File: src/rtl/dpram_core.sv
// Plain dual-port storage: one write port, two registered read ports, read-first.
// The array has no reset so synthesis can map it onto block RAM.
module dpram_core #(
  parameter int aw = 8,
  parameter int dw = 16
) (
  input  logic          clk,
  input  logic          we,
  input  logic [aw-1:0] waddr,
  input  logic [dw-1:0] wdata,
  input  logic [aw-1:0] raddr_a,
  output logic [dw-1:0] rdata_a,
  input  logic [aw-1:0] raddr_b,
  output logic [dw-1:0] rdata_b
);

  logic [dw-1:0] mem [0:(1<<aw)-1];
  logic [dw-1:0] rdata_a_q, rdata_b_q;

  always_ff @(posedge clk) begin
    if (we) mem[waddr] <= wdata;
    rdata_a_q <= mem[raddr_a];
    rdata_b_q <= mem[raddr_b];
  end

  assign rdata_a = rdata_a_q;
  assign rdata_b = rdata_b_q;

endmodule

File: src/rtl/dpram_acc.sv
// Dual-port RAM with read-modify-write accumulate on port A, plain read port B
// and a hardware clear sweep that streams zero-writes through the port A pipeline.
module dpram_acc #(
  parameter int aw  = 8,
  parameter int dw  = 16,
  parameter int sat = 0
) (
  input  logic          clk,
  input  logic          rst,
  input  logic [aw-1:0] addra,
  input  logic [dw-1:0] dina,
  input  logic          wena,
  input  logic          acca,
  output logic [dw-1:0] douta,
  input  logic [aw-1:0] addrb,
  output logic [dw-1:0] doutb,
  input  logic          clr,
  output logic          busy
);

  localparam logic st_idle  = 1'b0;
  localparam logic st_sweep = 1'b1;

  logic          state_q, state_d;
  logic [aw-1:0] cnt_q, cnt_d;
  logic          s1_vld_q, s1_vld_d;
  logic          s1_wr_q, s1_wr_d;
  logic [aw-1:0] s1_addr_q, s1_addr_d;
  logic [dw-1:0] s1_data_q, s1_data_d;
  logic          hit_q, hit_d;
  logic [dw-1:0] fwd_q, fwd_d;
  logic          rd_vld_q, rd_vld_d;

  logic          we;
  logic [aw-1:0] waddr;
  logic [dw-1:0] wdata;
  logic [dw-1:0] ram_a, ram_b;
  logic [dw-1:0] old_a;
  logic [dw:0]   sum;
  logic [dw-1:0] acc_res;

  dpram_core #(.aw(aw), .dw(dw)) u_core (
    .clk     (clk),
    .we      (we),
    .waddr   (waddr),
    .wdata   (wdata),
    .raddr_a (addra),
    .rdata_a (ram_a),
    .raddr_b (addrb),
    .rdata_b (ram_b)
  );

  // Commit stage: the op captured last cycle writes now. The RAM read for the
  // same op missed only the write that shared its read edge, which hit_q covers.
  always_comb begin
    busy    = (state_q == st_sweep);
    old_a   = hit_q ? fwd_q : ram_a;
    sum     = {1'b0, old_a} + {1'b0, s1_data_q};
    acc_res = sum[dw-1:0];
    if (sat != 0 && sum[dw]) acc_res = '1;
    we      = s1_vld_q & ~rst;
    waddr   = s1_addr_q;
    wdata   = s1_wr_q ? s1_data_q : acc_res;
    douta   = rd_vld_q ? old_a : '0;
    doutb   = rd_vld_q ? ram_b : '0;
  end

  always_comb begin
    state_d   = state_q;
    cnt_d     = cnt_q;
    s1_vld_d  = wena | acca;
    s1_wr_d   = wena;
    s1_addr_d = addra;
    s1_data_d = dina;
    case (state_q)
      st_idle: begin
        if (clr) begin
          state_d = st_sweep;
          cnt_d   = '0;
        end
      end
      default: begin
        if (clr) cnt_d = '0;
        else if (cnt_q == '1) begin
          state_d = st_idle;
          cnt_d   = '0;
        end else cnt_d = cnt_q + 1'b1;
      end
    endcase
    // While sweeping, user strobes are dropped and a zero-write is issued instead.
    if (busy) begin
      s1_vld_d  = 1'b1;
      s1_wr_d   = 1'b1;
      s1_addr_d = cnt_q;
      s1_data_d = '0;
    end
    hit_d    = we && (waddr == addra);
    fwd_d    = wdata;
    rd_vld_d = 1'b1;
  end

  always_ff @(posedge clk) begin
    if (rst) begin
      state_q   <= st_idle;
      cnt_q     <= '0;
      s1_vld_q  <= 1'b0;
      s1_wr_q   <= 1'b0;
      s1_addr_q <= '0;
      s1_data_q <= '0;
      hit_q     <= 1'b0;
      fwd_q     <= '0;
      rd_vld_q  <= 1'b0;
    end else begin
      state_q   <= state_d;
      cnt_q     <= cnt_d;
      s1_vld_q  <= s1_vld_d;
      s1_wr_q   <= s1_wr_d;
      s1_addr_q <= s1_addr_d;
      s1_data_q <= s1_data_d;
      hit_q     <= hit_d;
      fwd_q     <= fwd_d;
      rd_vld_q  <= rd_vld_d;
    end
  end

endmodule

File: config.mk
export PLATFORM = ihp-sg13g2
export DESIGN_NAME = dpram_acc
export DESIGN_NICKNAME = d
export VERILOG_FILES = /design/src/rtl/dpram_core.sv /design/src/rtl/dpram_acc.sv
export SDC_FILE = /design/constraint.sdc
export NUM_CORES = 2
export LEC_CHECK = 0
export ABC_AREA = 0
export BUFFER_PORTS_ARGS = -buffer_cell sg13g2_buf_2
export CORE_ASPECT_RATIO = 1.4
export CORE_MARGIN = 30
export CORE_UTILIZATION = 54
export DETAILED_ROUTE_END_ITERATION = 7
export MAX_ROUTING_LAYER = Metal4
export PLACE_DENSITY = 0.75
export SYNTH_ARGS = -nofsm -noshare
export SYNTH_HDL_FRONTEND = slang
export SYNTH_SLANG_ARGS = --single-unit
File: constraint.sdc
create_clock -name clk -period 2.7 [get_ports clk]
set_input_delay 0.54 -clock clk [delete_from_list [all_inputs] [get_ports clk]]
set_output_delay 0.54 -clock clk [all_outputs]
set_load 0.1 [all_outputs]
==> flow_metrics.py <==
metrics = {
    "finish": {
        "fin_util": 0.659,
        "drive_above_1_share": 0.114,
        "stdcell_count": 25900,
        "finalNetCount": 25900,
        "area_growth_pct": 21.6,
    },
    "worst_setup_path": {
        "critical_path.endpoint": "u_core.mem[94][13]",
        "worst-path-max-fanout": 8,
        "crit_path_start_kind": "primary input",
        "crit_type": "in -> reg",
        "critPathLaunch": "rst",
        "end_kind": "flip-flop",
        "r2r-end": "u_core.mem[232][12]",
        "critPathSlowestCell": "buf_1",
        "path_depth": 14,
        "reg2regPathDepth": 16,
        "crit_top_cell": "buf_1",
        "critPathMaxStageDelay_ns": 0.38,
        "cp.required_ns": 3.14,
        "crit_buf_inv": 8,
        "r2r_setup_slack_ns": 0.02,
        "cp.arrival_ns": 3.21,
        "worstPathCellList": "dlygate4sd3_1, buf_2, inv_1, nand2_1, buf_2, nor3_1, buf_1, nand3_1, buf_1, nor2_1, buf_8, buf_1, nor2_1, a21oi_1",
        "r2r_start": "hit_q",
        "critical-path-top-delay-family": "buffers and inverters",
    },
    "grt": {
        "globalRouteTotalUtil": 0.217,
        "top_usage_layer": "Metal2",
        "first_global_vias": 173000,
        "grt_use_metal4": 0.0303,
        "grt_util_metal2": 0.406,
        "grt_pass1_wl_mm": 1550,
        "grt_max_degree": 17,
        "grt-ovfl-total": 0,
        "antenna_found_initial": 27,
        "use_metal3": 0.214,
    },
    "drt": {
        "wirelength_mm": 1110,
        "antenna_left": 0,
        "drt-initial-drc-count": 17900,
        "detail_route.wl_per_cell_um": 42.7,
        "firstDrtPassIters": 5,
        "vias": 188000,
        "vias_per_cell": 7.25,
        "drc": 0,
    },
    "place": {
        "dp.final_hpwl_mm": 860,
        "port_buffers": 69,
        "gp_congestion": 0.707,
        "dp_cells": 25100,
        "dp_slack_ns": -0.516,
    },
    "logic_synthesis": {
        "yosys_warnings": 1,
        "ys.flop_type": "dfrbpq_1",
        "post-synth-top-area-cell": "dfrbpq_1",
        "synth_compound_area_frac": 0.107,
        "synth_comb_area_leader": "multiplexers",
        "yosysSeqAreaShare": 0.499,
        "synth_cells": 19100,
        "synth_simple_gate_area_share": 0.0879,
        "syn_area_um2": 410000,
        "synthXorXnorAreaFrac": 0.00156,
        "postSynthRegisterBits": 4181,
        "synth.most_common_cell": "dfrbpq_1",
        "synth_top_area_frac": 0.499,
        "synthMuxAreaShare": 0.247,
        "syn_area_per_cell_um2": 21.5,
        "synth_cell_types": 34,
        "netlist_top_cells_count": "dfrbpq_1, nand2_1, o21ai_1, mux4_1, buf_1",
        "synth_area_leaders": "dfrbpq_1, mux4_1, o21ai_1",
    },
    "worst_hold_path": {
        "hold_depth": 2,
        "hold_path.class": "reg -> reg",
    },
    "floorplan": {
        "coreArea_um2": 757000,
        "die_area_um2": 870000,
        "die_h_mm": 1.09,
        "die_w_um": 797,
        "taps": 0,
        "io_pins": 70,
        "num_rows": 272,
        "initial_core_util": 0.542,
    },
    "pwr": {
        "pwr-share-seq": 0.545,
        "p_switching_uw": 26800,
        "intPower_uw": 132000,
        "p_comb_frac": 0.079,
        "p_sw_frac": 0.169,
        "p_per_area_nw_per_um2": 317,
        "p_total_uw": 158000,
        "leakagePower_uw": 20.0,
        "peakVddDrop_v": 0.0179,
        "pwr-share-clk": 0.376,
    },
    "sta": {
        "finalWorstSetupSlack_ns": -0.0711,
        "min_period_over_period": 1.03,
        "drv_fanout": 6,
        "fin_setup_tns_ns": -0.291,
        "drv_slew": 0,
        "slew_headroom": 0.706,
        "finalClockSkew_ns": 0.0321,
        "tightest_slew_ns": 0.738,
        "min_period_ns": 2.77,
        "setup_viol": 9,
        "hold_violations": 0,
        "rsz0062_at_grt": "yes",
        "fmax_mhz": 361,
    },
    "cts": {
        "cts_tree": "built",
        "cts_buffer_depth": 5,
        "numCtsBuffers": 720,
        "clock_sinks": 4181,
        "htreeDepth": 7,
        "path_clk_slew_ns": 0.02,
        "clock_latency_ns": 0.59,
        "cts_root_buf": "buf_16",
    },
    "outcome": {
        "violations": "fanout limit, setup timing",
        "status": "finished, violations left",
    },
    "flow_run": {
        "maxCapViolCount": 0,
    },
}
## what timing repair did
item,CTS,global route
setup buffers,12,22
pin swaps,22,43
endpoints found under the hold margin,21,5
hold buffers,21,1
setup endpoints to repair,360,1221
resized for setup,47,79
## worst min path at each step
stage	slack (ns)	from	endpoint
after floorplan	0.27	u_core.mem[68][12]	u_core.mem[68][12]
after detailed placement	0.29	u_core.mem[160][11]	u_core.mem[160][11]
after global placement	0.28	u_core.mem[140][9]	u_core.mem[140][9]
after CTS	0.04	clr	cnt_q[5]
after global routing	0.12	dina[15]	s1_data_q[15]
final	0.29	u_core.mem[216][9]	u_core.mem[216][9]
## power by group through the flow
stage / clock network (µW) / registers [µW] / logic [µW]
after floorplan: 0 / 86700 / 8850
after global placement: 0 / 86900 / 11900
after detailed placement: 0 / 86900 / 12000
after CTS: 59100 / 86300 / 12200
after global routing: 61400 / 86400 / 13100
final: 59500 / 86300 / 12600
## layer usage
metal | vias to the layer above | wire length [µm]
Metal2 | 91400 | 553000
Metal3 | 11700 | 419000
Metal4 | 0 | 134000
Metal5 | - | 0
Metal1 | 84700 | -
## kinds of logic (layout without fill, tap and decap cells)
family / count (synthesis) / count (layout)
xor gates and xnor gates: 44 / 44
buffers and inverters: 2560 / 5192
AOI/OAI and AO/OA: 4668 / 4668
and+or+nand+nor: 4889 / 4889
DFF: 4181 / 4181
muxes: 2735 / 2735
other: 1 / 4195
## placed cells by master (no fill, tap or decap), types with 5 or more instances in the layout
master	synthesis	final
o21ai_1	2966	2966
mux2_2	1	5
nand3_1	24	24
nor2b_1	103	103
tiehi	1	4181
buf_4	64	442
antennanp	0	14
a21oi_1	1394	1390
buf_1	1533	2272
buf_16	60	803
dlygate4sd3_1	0	22
a22oi_1	78	78
or2_1	9	9
xor2_1	12	12
nor2_1	1453	1451
buf_2	592	898
dfrbpq_1	4181	4179
nand2_1	3146	3146
nor3_1	8	8
a21oi_2	223	227
mux2_1	151	147
xnor2_1	32	32
nand2b_1	67	67
and2_1	65	65
buf_8	115	559
mux4_1	2583	2583
inv_1	196	196
## stage by stage
stage | hold slack [ns] | instance area (µm²)
after CTS | 0.0384 | 498000
final | 0.292 | 499000
after floorplan | 0.271 | 441000
after global routing | 0.122 | 499000
after global placement | 0.280 | 464000
after detailed placement | 0.286 | 464000
## state kept, by name (all words and copies together), names as in the netlist, 8 cells and up
name and flops:
u_core.mem 4096, s1_addr_q 8, cnt_q 8, u_core.rdata_b 16
s1_data_q 16, fwd_q 16, u_core.rdata_a 16
## worst reg2reg max path, delay by kind of cell (launching register included)
family                 cells  stage delay, ns
AND/OR/NAND/NOR            3            0.25
XOR/XNOR                   1            0.17
flip-flops                 1            0.20
AO/OA/AOI/OAI              5            0.71
buffers and inverters      5            0.82
multiplexers               2            0.42
## final cells by class
class,count,area (µm²)
multi-input cells,12300,182000
flip-flops and latches,4181,205000
tie cells,4181,30300
diodes,14,76.2
repair buffers,4264,47800
clock buffers,732,33200
fillers,32800,258000
inverters,196,1070
Power figures use the tool's default switching activity.
